[src/rtl/mode_pkg.sv]
// mode_pkg: opcodes, mode encodings and default frame/link constants shared with the ground-link decoder
package mode_pkg;
    typedef enum logic [1:0] {
        MODE_IDLE    = 2'd0,
        MODE_COLLECT = 2'd1,
        MODE_OPERATE = 2'd2,
        MODE_SAFE    = 2'd3
    } mode_t;
    typedef enum logic {PS_OPCODE, PS_ARG} pstate_t;
    localparam logic [3:0] OP_START      = 4'd1;
    localparam logic [3:0] OP_OPERATE    = 4'd2;
    localparam logic [3:0] OP_STOP       = 4'd3;
    localparam logic [3:0] OP_SET_OFFSET = 4'd4;
    localparam logic [3:0] OP_SAFE       = 4'd5;
    localparam logic [3:0] OP_RESUME     = 4'd6;
    localparam int DEF_FRAME_TICKS  = 200;
    localparam int DEF_TX_SLOT      = 20;
    localparam int DEF_LINK_TIMEOUT = 50;
    // Unknown opcodes fall out as illegal because no term matches them
    function automatic logic op_legal(input logic [3:0] op, input mode_t mode);
        return (op == OP_START && mode == MODE_IDLE) || (op == OP_OPERATE && mode == MODE_COLLECT) ||
               op == OP_STOP || op == OP_SET_OFFSET || op == OP_SAFE ||
               (op == OP_RESUME && mode == MODE_SAFE);
    endfunction
endpackage

[src/rtl/mode_sequencer_if.sv]
// mode_sequencer_if: ground-link command inputs, mission tick and mode/enable outputs
interface mode_sequencer_if #(
    parameter int CMD_W    = 8,
    parameter int OFFSET_W = 8
);
    logic                TIMESTAMP_TICK;
    logic                CMD_VALID;
    logic [CMD_W-1:0]    CMD_DATA;
    logic                DATA_en;
    logic                TX_en;
    logic                RX_en;
    logic [OFFSET_W-1:0] TX_PASS_OFFSET;
    logic [1:0]          MODE;
    logic                CMD_ERR;
    modport master (
        output TIMESTAMP_TICK, CMD_VALID, CMD_DATA,
        input  DATA_en, TX_en, RX_en, TX_PASS_OFFSET, MODE, CMD_ERR
    );
    modport slave (
        input  TIMESTAMP_TICK, CMD_VALID, CMD_DATA,
        output DATA_en, TX_en, RX_en, TX_PASS_OFFSET, MODE, CMD_ERR
    );
endinterface

[src/rtl/mode_cmd_parser.sv]
// mode_cmd_parser: OPCODE/ARG command FSM producing one-cycle decoded strobes and the error pulse
module mode_cmd_parser
    import mode_pkg::*;
#(
    parameter int CMD_W    = 8,
    parameter int OFFSET_W = 8
) (
    input  logic                clk,
    input  logic                rst_n,
    input  logic                cmd_valid,
    input  logic [CMD_W-1:0]    cmd_data,
    input  mode_t               mode,
    output logic                start,
    output logic                operate,
    output logic                stop,
    output logic                safe,
    output logic                resume,
    output logic                offset_wr,
    output logic                err,
    output logic [OFFSET_W-1:0] offset
);
    pstate_t state, state_n;
    logic [3:0] op;
    logic legal, take;

    assign op = cmd_data[CMD_W-1 -: 4];

    always_ff @(posedge clk or negedge rst_n)
        if (!rst_n) state <= PS_OPCODE;
        else        state <= state_n;

    // In ARG the byte is an operand whatever its top nibble looks like
    always_comb begin
        legal     = op_legal(op, mode);
        take      = cmd_valid && state == PS_OPCODE && legal;
        start     = take && op == OP_START;
        operate   = take && op == OP_OPERATE;
        stop      = take && op == OP_STOP;
        safe      = take && op == OP_SAFE;
        resume    = take && op == OP_RESUME;
        offset_wr = cmd_valid && state == PS_ARG;
        offset    = OFFSET_W'(cmd_data);
        err       = cmd_valid && state == PS_OPCODE && !legal;
        state_n   = offset_wr ? PS_OPCODE : (take && op == OP_SET_OFFSET) ? PS_ARG : state;
    end
endmodule

[src/rtl/mode_sequencer.sv]
// mode_sequencer: mode machine, frame counter, staged TX offset, link watchdog and TX/RX window decode
module mode_sequencer
    import mode_pkg::*;
#(
    parameter int CMD_W        = 8,
    parameter int OFFSET_W     = 8,
    parameter int FRAME_TICKS  = DEF_FRAME_TICKS,
    parameter int TX_SLOT      = DEF_TX_SLOT,
    parameter int LINK_TIMEOUT = DEF_LINK_TIMEOUT
) (
    input logic             CLK_48MHZ,
    input logic             RESET_N,
    mode_sequencer_if.slave bus
);
    localparam int FW = $clog2(FRAME_TICKS);
    localparam int TW = $clog2(LINK_TIMEOUT + 1);

    mode_t mode, mode_n;
    logic [FW-1:0] frame, frame_n;
    logic [TW-1:0] timer, timer_n;
    logic [OFFSET_W-1:0] offset, offset_n, staged, staged_n, arg;
    logic pending, pending_n, tx, rx, data, err_q;
    logic start, operate, stop, safe, resume, offset_wr, err;
    logic wrap, expire, apply, win, tx_n, rx_n, data_n;

    mode_cmd_parser #(.CMD_W(CMD_W), .OFFSET_W(OFFSET_W)) u_parser (
        .clk(CLK_48MHZ), .rst_n(RESET_N), .cmd_valid(bus.CMD_VALID), .cmd_data(bus.CMD_DATA),
        .mode(mode), .start(start), .operate(operate), .stop(stop), .safe(safe), .resume(resume),
        .offset_wr(offset_wr), .err(err), .offset(arg)
    );

    // Enables are decoded from next-state values so both land on the same edge as the state they describe
    always_comb begin
        wrap      = mode == MODE_OPERATE && bus.TIMESTAMP_TICK && frame == FW'(FRAME_TICKS - 1);
        expire    = wrap && timer >= TW'(LINK_TIMEOUT - 1) && !bus.CMD_VALID;
        mode_n    = (start || resume) ? MODE_COLLECT : operate ? MODE_OPERATE : stop ? MODE_IDLE :
                    (safe || expire) ? MODE_SAFE : mode;
        frame_n   = (mode != MODE_OPERATE || mode_n != MODE_OPERATE || wrap) ? '0 :
                    frame + FW'(bus.TIMESTAMP_TICK);
        timer_n   = (start || operate || stop || safe || resume || expire || (bus.CMD_VALID && !err)) ? '0 :
                    (wrap && timer < TW'(LINK_TIMEOUT)) ? timer + TW'(1) : timer;
        apply     = wrap && pending && !(safe || stop);
        offset_n  = apply ? staged : offset;
        staged_n  = offset_wr ? arg : staged;
        pending_n = offset_wr || (pending && !apply);
        win       = 32'(frame_n) >= 32'(offset_n) && 32'(frame_n) < 32'(offset_n) + 32'(TX_SLOT);
        tx_n      = mode_n == MODE_OPERATE && win;
        rx_n      = mode_n == MODE_SAFE || (mode_n == MODE_OPERATE && !win);
        data_n    = mode_n != MODE_IDLE;
    end

    always_ff @(posedge CLK_48MHZ or negedge RESET_N)
        if (!RESET_N) begin
            mode    <= MODE_IDLE;
            frame   <= '0;
            timer   <= '0;
            offset  <= '0;
            staged  <= '0;
            pending <= 1'b0;
            tx      <= 1'b0;
            rx      <= 1'b0;
            data    <= 1'b0;
            err_q   <= 1'b0;
        end else begin
            mode    <= mode_n;
            frame   <= frame_n;
            timer   <= timer_n;
            offset  <= offset_n;
            staged  <= staged_n;
            pending <= pending_n;
            tx      <= tx_n;
            rx      <= rx_n;
            data    <= data_n;
            err_q   <= err;
        end

    assign bus.MODE           = mode;
    assign bus.DATA_en        = data;
    assign bus.TX_en          = tx;
    assign bus.RX_en          = rx;
    assign bus.TX_PASS_OFFSET = offset;
    assign bus.CMD_ERR        = err_q;
endmodule
[src/flat_wrapper.sv]
// flat-port wrapper written by rule: the top's interface ports become plain ports
module mode_sequencer_flat import mode_pkg::*;
#(
    parameter int CMD_W        = 8,
    parameter int OFFSET_W     = 8,
    parameter int FRAME_TICKS  = DEF_FRAME_TICKS,
    parameter int TX_SLOT      = DEF_TX_SLOT,
    parameter int LINK_TIMEOUT = DEF_LINK_TIMEOUT
)
  (CLK_48MHZ, RESET_N, bus_TIMESTAMP_TICK, bus_CMD_VALID, bus_CMD_DATA, bus_DATA_en, bus_TX_en, bus_RX_en, bus_TX_PASS_OFFSET, bus_MODE, bus_CMD_ERR);
  mode_sequencer_if #(.CMD_W(CMD_W), .OFFSET_W(OFFSET_W)) bus_i ();
  input logic CLK_48MHZ;
  input logic RESET_N;
  input wire logic [$bits(bus_i.TIMESTAMP_TICK)-1:0] bus_TIMESTAMP_TICK;
  input wire logic [$bits(bus_i.CMD_VALID)-1:0] bus_CMD_VALID;
  input wire logic [$bits(bus_i.CMD_DATA)-1:0] bus_CMD_DATA;
  output wire logic [$bits(bus_i.DATA_en)-1:0] bus_DATA_en;
  output wire logic [$bits(bus_i.TX_en)-1:0] bus_TX_en;
  output wire logic [$bits(bus_i.RX_en)-1:0] bus_RX_en;
  output wire logic [$bits(bus_i.TX_PASS_OFFSET)-1:0] bus_TX_PASS_OFFSET;
  output wire logic [$bits(bus_i.MODE)-1:0] bus_MODE;
  output wire logic [$bits(bus_i.CMD_ERR)-1:0] bus_CMD_ERR;
  assign bus_i.TIMESTAMP_TICK = bus_TIMESTAMP_TICK;
  assign bus_i.CMD_VALID = bus_CMD_VALID;
  assign bus_i.CMD_DATA = bus_CMD_DATA;
  assign bus_DATA_en = bus_i.DATA_en;
  assign bus_TX_en = bus_i.TX_en;
  assign bus_RX_en = bus_i.RX_en;
  assign bus_TX_PASS_OFFSET = bus_i.TX_PASS_OFFSET;
  assign bus_MODE = bus_i.MODE;
  assign bus_CMD_ERR = bus_i.CMD_ERR;
  mode_sequencer #(.CMD_W(CMD_W), .OFFSET_W(OFFSET_W), .FRAME_TICKS(FRAME_TICKS), .TX_SLOT(TX_SLOT), .LINK_TIMEOUT(LINK_TIMEOUT)) u_core (.CLK_48MHZ(CLK_48MHZ), .RESET_N(RESET_N), .bus(bus_i));
endmodule
[config.mk]
export PLATFORM = asap7
export DESIGN_NAME = mode_sequencer_flat
export DESIGN_NICKNAME = d
export VERILOG_FILES = /design/src/rtl/mode_pkg.sv /design/src/rtl/mode_sequencer_if.sv /design/src/rtl/mode_cmd_parser.sv /design/src/rtl/mode_sequencer.sv /design/src/flat_wrapper.sv
export SDC_FILE = /design/constraint.sdc
export NUM_CORES = 1
export LEC_CHECK = 0
export BUFFER_PORTS_ARGS = -buffer_cell BUFx2_ASAP7_75t_R
export CORE_AREA = 1 1 9.4 9.6
export CORNER = BC
export DETAILED_ROUTE_END_ITERATION = 6
export DIE_AREA = 0 0 10.4 10.6
export MAX_ROUTING_LAYER = M5
export PLACE_DENSITY = 0.85
export SLEW_MARGIN = 40
export SYNTH_ARGS = -nofsm -noshare
export SYNTH_HDL_FRONTEND = slang
export SYNTH_HIERARCHICAL = 1
export SYNTH_MINIMUM_KEEP_SIZE = 0
export SYNTH_SLANG_ARGS = --single-unit
[constraint.sdc]
# times in ps, capacitances in fF
create_clock -name CLK_48MHZ -period 840 [get_ports CLK_48MHZ]
set_clock_uncertainty 10 [all_clocks]
set_input_delay 84 -clock CLK_48MHZ [delete_from_list [all_inputs] [get_ports CLK_48MHZ]]
set_output_delay 84 -clock CLK_48MHZ [all_outputs]
set_load 3 [all_outputs]
==> results of run 1 <==
==> power groups by stage <==
stage               combinational (mW)  clock [mW]  sequential, mW
global placement                0.0366           0          0.0702
finish                          0.0373      0.0387          0.0686
floorplan                       0.0310           0          0.0687
CTS                             0.0372      0.0389          0.0686
global route                    0.0390      0.0407          0.0693
detailed placement              0.0371           0          0.0702
==> layout make-up <==
cell class / instances / area (um2)
flip-flops and latches: 38 / 14.4
inverters: 43 / 2.06
repair buffers: 25 / 1.82
clock buffers: 6 / 0.539
clock inverters: 2 / 0.146
fillers: 381 / 25.2
tie cells: 38 / 1.66
well taps: 62 / 1.81
multi-input cells: 198 / 22.4
==> worst max-delay path: stages, from the launching register on <==
cell	delay (ps)
DFFASRHQNx1	57
INVx1	30
NAND2x1	12
OAI21x1	7
AO221x2	25
AND5x2	32
OR2x4	21
AO21x1	12
AND3x1	37
AND2x4	27
AND5x2	30
AOI211x1	8
OR5x1	28
AOI211x1	15
AND3x2	22
==> logic make-up (layout without fill, tap and decap cells) <==
family | count (synthesis) | in the layout | synth area share [%]
AND/OR/NAND/NOR | 114 | 114 | 28.5
other | 2 | 38 | 0.215
flip-flops | 38 | 38 | 35.5
AO/OA/AOI/OAI | 69 | 69 | 20.9
adder cells (fa/ha/maj) | 2 | 2 | 0.646
XOR/XNOR | 13 | 13 | 5.17
buffers and inverters | 61 | 76 | 9.12
==> routing by layer <==
layer | track usage [%] | vias up | wire length [um] | share of wire (%)
M1 | - | 1105 | - | -
M2 | 19.1 | 1580 | 267 | 36
M3 | 18.1 | 195 | 384 | 52
M4 | 1.89 | 29 | 68 | 9.2
M5 | 2.08 | 0 | 23 | 3.1
M6 | - | 0 | 0 | 0
M7 | - | - | 0 | 0
==> how the worst min path moves through the flow <==
stage / slack (ps) / end / cells after the start
global placement: 40 / u_core/timer[5]$_DFFE_PN0P_ / 2
floorplan: 39 / u_core/timer[5]$_DFFE_PN0P_ / 2
CTS: 41 / u_core/timer[5]$_DFFE_PN0P_ / 2
finish: 40 / u_core/timer[5]$_DFFE_PN0P_ / 2
global route: 41 / u_core/staged[3]$_DFFE_PN0P_ / 2
detailed placement: 40 / u_core/timer[5]$_DFFE_PN0P_ / 2
==> cell usage in the layout, fill, tap and decap left out, types with 2 or more instances in the layout <==
master and n:
INVx1 38, INVx4 2, AND3x1 17, NOR2x1 16
OA21x2 7, AOI211x1 4, OR5x1 6, BUFx2 30
AND4x1 6, OR4x1 4, TIEHIx1 38, AND5x2 2
NOR3x1 2, OR3x1 9, OA31x2 6, OA211x2 6
INVx2 2, DFFASRHQNx1 38, AND4x2 4, INVx3 2
OR2x4 2, AO22x1 3, AO21x1 21, AOI21x1 2
XNOR2x2 8, AND2x2 16, AND5x1 7, XOR2x2 4
AND3x2 3, OR2x2 6, NAND2x1 8, OA22x2 2
AO32x1 2, MAJx2 2, OAI21x1 11
==> state kept, by name, indices dropped and copies added, names as in the netlist <==
name / count
u_core/bus.TX_PASS_OFFSET: 8
u_core/frame: 8
u_core/staged: 8
u_core/timer: 6
u_core/bus.MODE: 2
u_core/bus.CMD_ERR: 1
u_core/bus.DATA_en: 1
u_core/bus.RX_en: 1
u_core/bus.TX_en: 1
u_core/pending: 1
u_core/u_parser/state: 1
==> results.toml, run 1 <==
[critical_path]
crit_path_end_kind = "register"
required_ps = 858
reg2reg_slack_ps = 447
startpoint = "u_core/bus.MODE[0]$_DFF_PN0_"
worstRegToRegCells = 14
timing_worst_setup_path_type = "reg2reg"
crit_fanout = 11
crit_end = "u_core/bus.TX_en$_DFF_PN0_"
crit_arrival_ps = 410
timing.rr.start = "u_core/bus.MODE[0]$_DFF_PN0_"
r2r_end = "u_core/bus.TX_en$_DFF_PN0_"
start_kind = "register"

[final_layout]
final_cell_area_um2 = 44.9
instances_no_fill = 412
final_layout_size_suffix_gt1_share_pct = 32.6
final_nets = 361
utilization_pct = 64.0
n_antenna_cell = 0
syn_to_final_growth_pct = 10.4

[synthesis]
synth_top_area_cell = "DFFASRHQNx1"
ys_seq_area_share_pct = 35.5
synth_area_um2 = 40.6
synth_flop_cell = "DFFASRHQNx1"
ys_top_cells_by_area = "DFFASRHQNx1 (35%), AO21x1 (4.5%), INVx1 (4.1%)"
synth_seq_cells = 38
async_flop_share_pct = 100
synthCells = 299
synthTopCellsByCount = "DFFASRHQNx1 (38), INVx1 (38), AO21x1 (21)"
synth_top_cell_area_share_pct = 35.5
yosysUniqueCellTypes = 51
yosys_warnings = 34
syn_area_per_cell_um2 = 0.136

[hold_path]
hold_path_class = "reg2reg"
min-delay-start = "u_core/timer[5]$_DFFE_PN0P_"

[grt]
grt_pass1_wl_mm = 1.23
grt_use_total_pct = 11.1
grt_pass1_vias = 2609
grt_max_degree = 39
overflow = 0

[power]
finalPower_mw = 0.145
power_frac_comb_pct = 25.8
powerDensity_nw_per_um2 = 3220
vdd.ir_drop.worst_v = 0.000748
leakage_nw = 24.5
power_frac_clock_pct = 26.8
p_int_mw = 0.0917
p_seq_share_pct = 47.4
p_sw_mw = 0.0530
switching_share_pct = 36.6

[cts]
clock_path_buffers = 2
cts_hold_buf = 0
post_cts_resized = 0
path_clk_slew_ps = 26
clk_latency_ps = 40
htreeDepth = 2
cts.sinks = 38
cts_buffers = 5
cts_root_buffer = "BUFx2"
cts_setup_buffers = 0
tritoncts = "done"

[drt]
wl_per_cell_um = 1.80
ant_nets = 0
post-route-drc-count = 0
vias = 2909
dr.pass1.iters = 4
viasPerCell = 7.06
routed_wl_um = 743
first_iter_violations = 69

[sta]
tightest_slew_ps = 126
setup_viol = 0
max_freq_mhz = 2550
relSlewSlack_pct = 60.7
finalCriticalPeriod_ps = 393
holdWs_ps = 40.3
grt_setup_unrepaired = "false"
finalCritPeriodShare_pct = 46.7
fin_ws_ps = 447
fin_tns_setup_ps = 0
drv_slew = 0
hold_viol = 0

[floorplan]
ios = 26
die-area_um2 = 110
die_w_um = 10.4
die_h_um = 10.6
initial_core_util_pct = 58.0
row_count = 31
core-area_um2 = 70.1

[job]
drv_cap = 0

[placement]
portBuffers = 25
hpwl_um = 590
preCtsSetupSlack_ps = 423
dp_cells = 404
gp_congestion = 0.701
placed_cell_area_um2 = 44.2

[status]
outcome = "finished, final reports clean"
Note: power is estimated with default switching activity, not from simulation.
==> run 2: changes to the inputs <==
==> constraint.sdc (replaced) <==
# times in ps, capacitances in fF
create_clock -name CLK_48MHZ -period 372 [get_ports CLK_48MHZ]
set_clock_uncertainty 10 [all_clocks]
set_input_delay 37.2 -clock CLK_48MHZ [delete_from_list [all_inputs] [get_ports CLK_48MHZ]]
set_output_delay 37.2 -clock CLK_48MHZ [all_outputs]
set_load 3 [all_outputs]
==> results.toml, run 2 (synthesized netlist as in run 1, its figures left out) <==
[critical_path]
worstRegToRegCells = 12
max_stage_delay_ps = 57
crit_path_end_kind = "register"
start_kind = "register"
crit_arrival_ps = 380
cp_cell_sequence = "AND5x1 > AND2x2 > OR3x1 > OR5x1 > OA31x2 > AO21x2 > INVx5 > AND5x2 > AOI211x1 > OR5x1 > AOI211x1 > AND3x2"
timing_worst_setup_path_type = "reg2reg"
required_ps = 389
timing.rr.start = "u_core/u_parser/state$_DFFE_PN0P_"
crit_fanout = 7
r2r_end = "u_core/bus.TX_en$_DFF_PN0_"
slowest_stage = "OR5x1"
reg2reg_slack_ps = 9

[hold_path]
min-delay-start = "bus_CMD_DATA[6]"
hold_depth = 2
hold_path_class = "in2reg"
whs_endpoint = "u_core/staged[6]$_DFFE_PN0P_"

[power]
p_int_mw = 0.205
power_frac_comb_pct = 28.5
p_seq_share_pct = 47.1
switching_share_pct = 37.4
power_frac_clock_pct = 24.4
powerDensity_nw_per_um2 = 7170
vdd.ir_drop.worst_v = 0.00210
p_sw_mw = 0.123
leakage_nw = 25.3

[sta]
relSlewSlack_pct = 60.0
setup_viol = 0
finalCritPeriodShare_pct = 97.6
max_freq_mhz = 2760
fin_ws_ps = 9.07
drv_slew = 0
tightest_slew_ps = 128
finalCriticalPeriod_ps = 363
fin_tns_setup_ps = 0
hold_viol = 0
grt_setup_unrepaired = "false"

[drt]
dr.pass1.iters = 4
m2_length_um = 271
wl_m4_um = 77
ant_nets = 0
post-route-drc-count = 0
viasPerCell = 7.05
route.m3.wl_um = 384
routed_wl_um = 758
first_iter_violations = 91
top_layer = "M5"
wl_per_cell_um = 1.79
vias = 2983

[floorplan]
die_w_um = 10.4
ios = 26
die-area_um2 = 110
row_count = 31
core-area_um2 = 70.1
die_h_um = 10.6
initial_core_util_pct = 58.0

[status]
outcome = "finished, final reports clean"

[final_layout]
final_cell_mix = "DFFASRHQNx1 (38), TIEHIx1 (38), INVx1 (37)"
final_cell_area_um2 = 45.7
syn_to_final_growth_pct = 12.5
fillers = 383
final_nets = 372
n_antenna_cell = 0
final_layout_size_suffix_gt1_share_pct = 35.2

[grt]
grt_pass1_wl_mm = 1.26
grt_pass1_vias = 2668
overflow = 0
grt_max_degree = 39
grt_use_total_pct = 11.3

[placement]
portBuffers = 25
hpwl_um = 598
gp_congestion = 0.689
placed_cell_area_um2 = 44.6
preCtsSetupSlack_ps = 2.74

[cts]
tritoncts = "done"
cts_root_buffer = "BUFx2"
post_cts_resized = 0
htreeDepth = 2
clk_latency_ps = 40
path_clk_slew_ps = 28
clock_path_buffers = 2
cts_buffers = 5
cts.sinks = 38

[job]
drv_cap = 0
-- run 2: cell types whose count changed in the layout (fill, tap and decap cells not counted) --
| cell | before | now |
|---|---|---|
| AND3x2 | 3 | 4 |
| INVx3 | 2 | 1 |
| INVx1 | 38 | 37 |
| BUFx2 | 30 | 36 |
| INVx4 | 2 | 3 |
| INVx2 | 2 | 3 |
| AND3x1 | 17 | 16 |
| BUFx8 | 1 | 0 |
| BUFx3 | 0 | 6 |
-- run 2: critical path, delay by kind of cell, from the launching register on --
family          cells  cell delay (ps)
buf+inv             1               10
simple gates        7              202
flops               1               55
compound gates      4               73
-- run 2: area by class of cell --
class	count	area (um2)	share of cell area (%)
flip-flops and latches	38	14.4	31.5
tie cells	38	1.66	3.64
clock inverters	2	0.160	0.351
well taps	62	1.81	3.96
clock buffers	6	0.437	0.957
multi-input cells	198	22.4	49.1
inverters	43	2.07	4.53
repair buffers	36	2.71	5.93
-- run 2: worst max path at each step --
stage                            endpoint                         startpoint  cells past startpoint  slack (ps)
2_1_floorplan  u_core/bus.TX_en$_DFF_PN0_       u_core/bus.MODE[0]$_DFF_PN0_                     15           6
3_3_place_gp   u_core/bus.TX_en$_DFF_PN0_                    bus_CMD_DATA[6]                     14           8
3_5_place_dp   u_core/bus.TX_en$_DFF_PN0_                    bus_CMD_DATA[7]                     14           3
4_1_cts        u_core/bus.TX_en$_DFF_PN0_       u_core/bus.MODE[0]$_DFF_PN0_                     14          11
5_1_grt        u_core/bus.TX_en$_DFF_PN0_       u_core/bus.MODE[0]$_DFF_PN0_                     14           1
6_report       u_core/bus.TX_en$_DFF_PN0_  u_core/u_parser/state$_DFFE_PN0P_                     12           9
-- run 2: per-stage QoR --
stage / instances / utilization (%) / power, mW / hold WS [ps]
floorplan: 335 / - / 0.226 / 10.3
global placement: 408 / 63.6 / 0.246 / 39.8
detailed placement: 408 / 63.6 / 0.247 / 40.8
CTS: 420 / 64.9 / 0.324 / 1.15
global route: 423 / 65.2 / 0.339 / 0.599
finish: 423 / 65.2 / 0.328 / 2.26
-- run 2: power by group through the flow --
stage                     clock [mW]  sequential (mW)  combinational (mW)
after floorplan                    0            0.155              0.0703
after global placement             0            0.158              0.0877
after detailed placement           0            0.158              0.0885
after CTS                     0.0800            0.154              0.0899
after global routing          0.0844            0.156              0.0985
final                         0.0798            0.154              0.0935
-- run 2: routing by layer --
layer	track usage [%]	vias to the layer above
M1	-	1126
M2	19.4	1612
M3	18.4	217
M4	2.18	28
M5	2.08	0
M6	-	0
M7	-	-
-- run 2: timing repair --
item	CTS	global route
setup buffers	0	2
setup endpoints to repair	0	1
hold buffers	4	1
endpoints found under the hold margin	4	1
==> run 3: changes to the inputs <==
--- a/config.mk
+++ b/config.mk
@@ -5,7 +5,7 @@
 export SDC_FILE = /design/constraint.sdc
 export NUM_CORES = 1
 export LEC_CHECK = 0
-export BUFFER_PORTS_ARGS = -buffer_cell BUFx2_ASAP7_75t_R
+export BUFFER_PORTS_ARGS = -buffer_cell BUFx4_ASAP7_75t_R
 export CORE_AREA = 1 1 9.4 9.6
 export CORNER = BC
 export DETAILED_ROUTE_END_ITERATION = 6
==> results.toml, run 3 (synthesized netlist as in run 1, its figures left out) <==
[cts]
clk_latency_ps = 40
cts_root_buffer = "BUFx2"
htreeDepth = 2
clock_path_buffers = 2
tritoncts = "done"
path_clk_slew_ps = 27
cts_buffers = 5
cts.sinks = 38
post_cts_resized = 0

[critical_path]
timing_worst_setup_path_type = "reg2reg"
worstRegToRegCells = 12
crit_fanout = 7
crit_path_end_kind = "register"
crit_arrival_ps = 383
start_kind = "register"
required_ps = 390

[status]
outcome = "finished, final reports clean"

[sta]
grt_setup_unrepaired = "false"
relSlewSlack_pct = 76.0
holdWs_ps = 4.35
fin_tns_setup_ps = 0
finalCriticalPeriod_ps = 365
setup_viol = 0
drv_slew = 0
max_freq_mhz = 2740
fin_ws_ps = 7.13
finalCritPeriodShare_pct = 98.1
tightest_slew_ps = 76.8
hold_viol = 0

[job]
drv_cap = 0

[grt]
overflow = 0
grt_use_total_pct = 11.0
grt_max_degree = 39
grt_pass1_vias = 2669
grt_pass1_wl_mm = 1.22

[final_layout]
syn_to_final_growth_pct = 14.1
utilization_pct = 66.1
n_antenna_cell = 0
final_cell_mix = "DFFASRHQNx1 (38), TIEHIx1 (38), INVx1 (37)"
final_nets = 370
final_layout_size_suffix_gt1_share_pct = 34.8

[drt]
vias = 2990
ant_nets = 0
wl_per_cell_um = 1.75
routed_wl_um = 738
first_iter_violations = 46
dr.pass1.iters = 4
viasPerCell = 7.10
post-route-drc-count = 0

[floorplan]
row_count = 31
die_w_um = 10.4
ios = 26
core-area_um2 = 70.1
die_h_um = 10.6
die-area_um2 = 110
initial_core_util_pct = 58.0

[hold_path]
hold_path_class = "in2reg"
hold_depth = 2

[placement]
hpwl_um = 585
portBuffers = 25
preCtsSetupSlack_ps = 1.15
gp_congestion = 0.691

[power]
finalPower_mw = 0.337
powerDensity_nw_per_um2 = 7270
leakage_nw = 26.5
vdd.ir_drop.worst_v = 0.00232
run 3: cell count changes in the layout (fill, tap and decap cells not counted), sizes merged:
cell / previous run / this run
BUF: 42 / 40
run 3: final cells by class:
type / count / area, um2
Clock buffer: 6 / 0.539
Multi-Input combinational cell: 198 / 22.4
Timing Repair Buffer: 34 / 3.27
Clock inverter: 2 / 0.146
Sequential cell: 38 / 14.4
Inverter: 43 / 2.07
Tie cell: 38 / 1.66
Fill cell: 369 / 23.7
Tap cell: 62 / 1.81
run 3: power by group:
| part | internal (mW) | switching (mW) |
|---|---|---|
| Clock | 0.0333 | 0.0546 |
| Combinational | 0.0451 | 0.0495 |
| Sequential | 0.137 | 0.0174 |
| Total | 0.215 | 0.121 |
run 3: what timing repair did:
| action | in CTS | in global routing |
|---|---|---|
| setup endpoints to repair | 0 | 0 |
| endpoints found under the hold margin | 25 | 4 |
| hold buffers | 1 | 4 |
| setup buffers | 0 | 0 |
run 3: per-layer routing:
metal	wire length (um)	part of all wire, %	vias up	track usage, %
M1	-	-	1123	-
M2	281	38	1628	19.1
M3	367	50	207	17.5
M4	63	8.5	32	1.74
M5	26	3.5	0	2.62
M6	0	0	0	-
M7	0	0	-	-
run 3: metrics by stage:
stage | std cells | instance area, um2
global route | 421 | 46.3
detailed placement | 408 | 45.3
floorplan | 335 | 42.2
CTS | 417 | 46.0
finish | 421 | 46.3
global placement | 408 | 45.3
run 3: worst paths after layout:
path | start | end | slack, ps
max in group asynchronous | RESET_N | u_core/u_parser/state$_DFFE_PN0P_ | 322
hold reg to reg | u_core/timer[5]$_DFFE_PN0P_ | u_core/timer[5]$_DFFE_PN0P_ | 40
setup reg to reg | u_core/u_parser/state$_DFFE_PN0P_ | u_core/bus.TX_en$_DFF_PN0_ | 7
setup / recovery | u_core/u_parser/state$_DFFE_PN0P_ | u_core/bus.TX_en$_DFF_PN0_ | 7
min in group asynchronous | RESET_N | u_core/frame[0]$_DFF_PN0_ | 7
hold / removal | bus_CMD_DATA[7] | u_core/staged[7]$_DFFE_PN0P_ | 4
run 3: critical path: stages (launching register included):
cell         delay [ps]
DFFASRHQNx1          55
AND5x1               23
AND2x2               19
OR3x1                27
OR5x1                57
OA31x2               25
AO21x2               25
INVx5                10
AND5x2               27
AOI211x1              8
OR5x1                29
AOI211x1             15
AND3x2               22
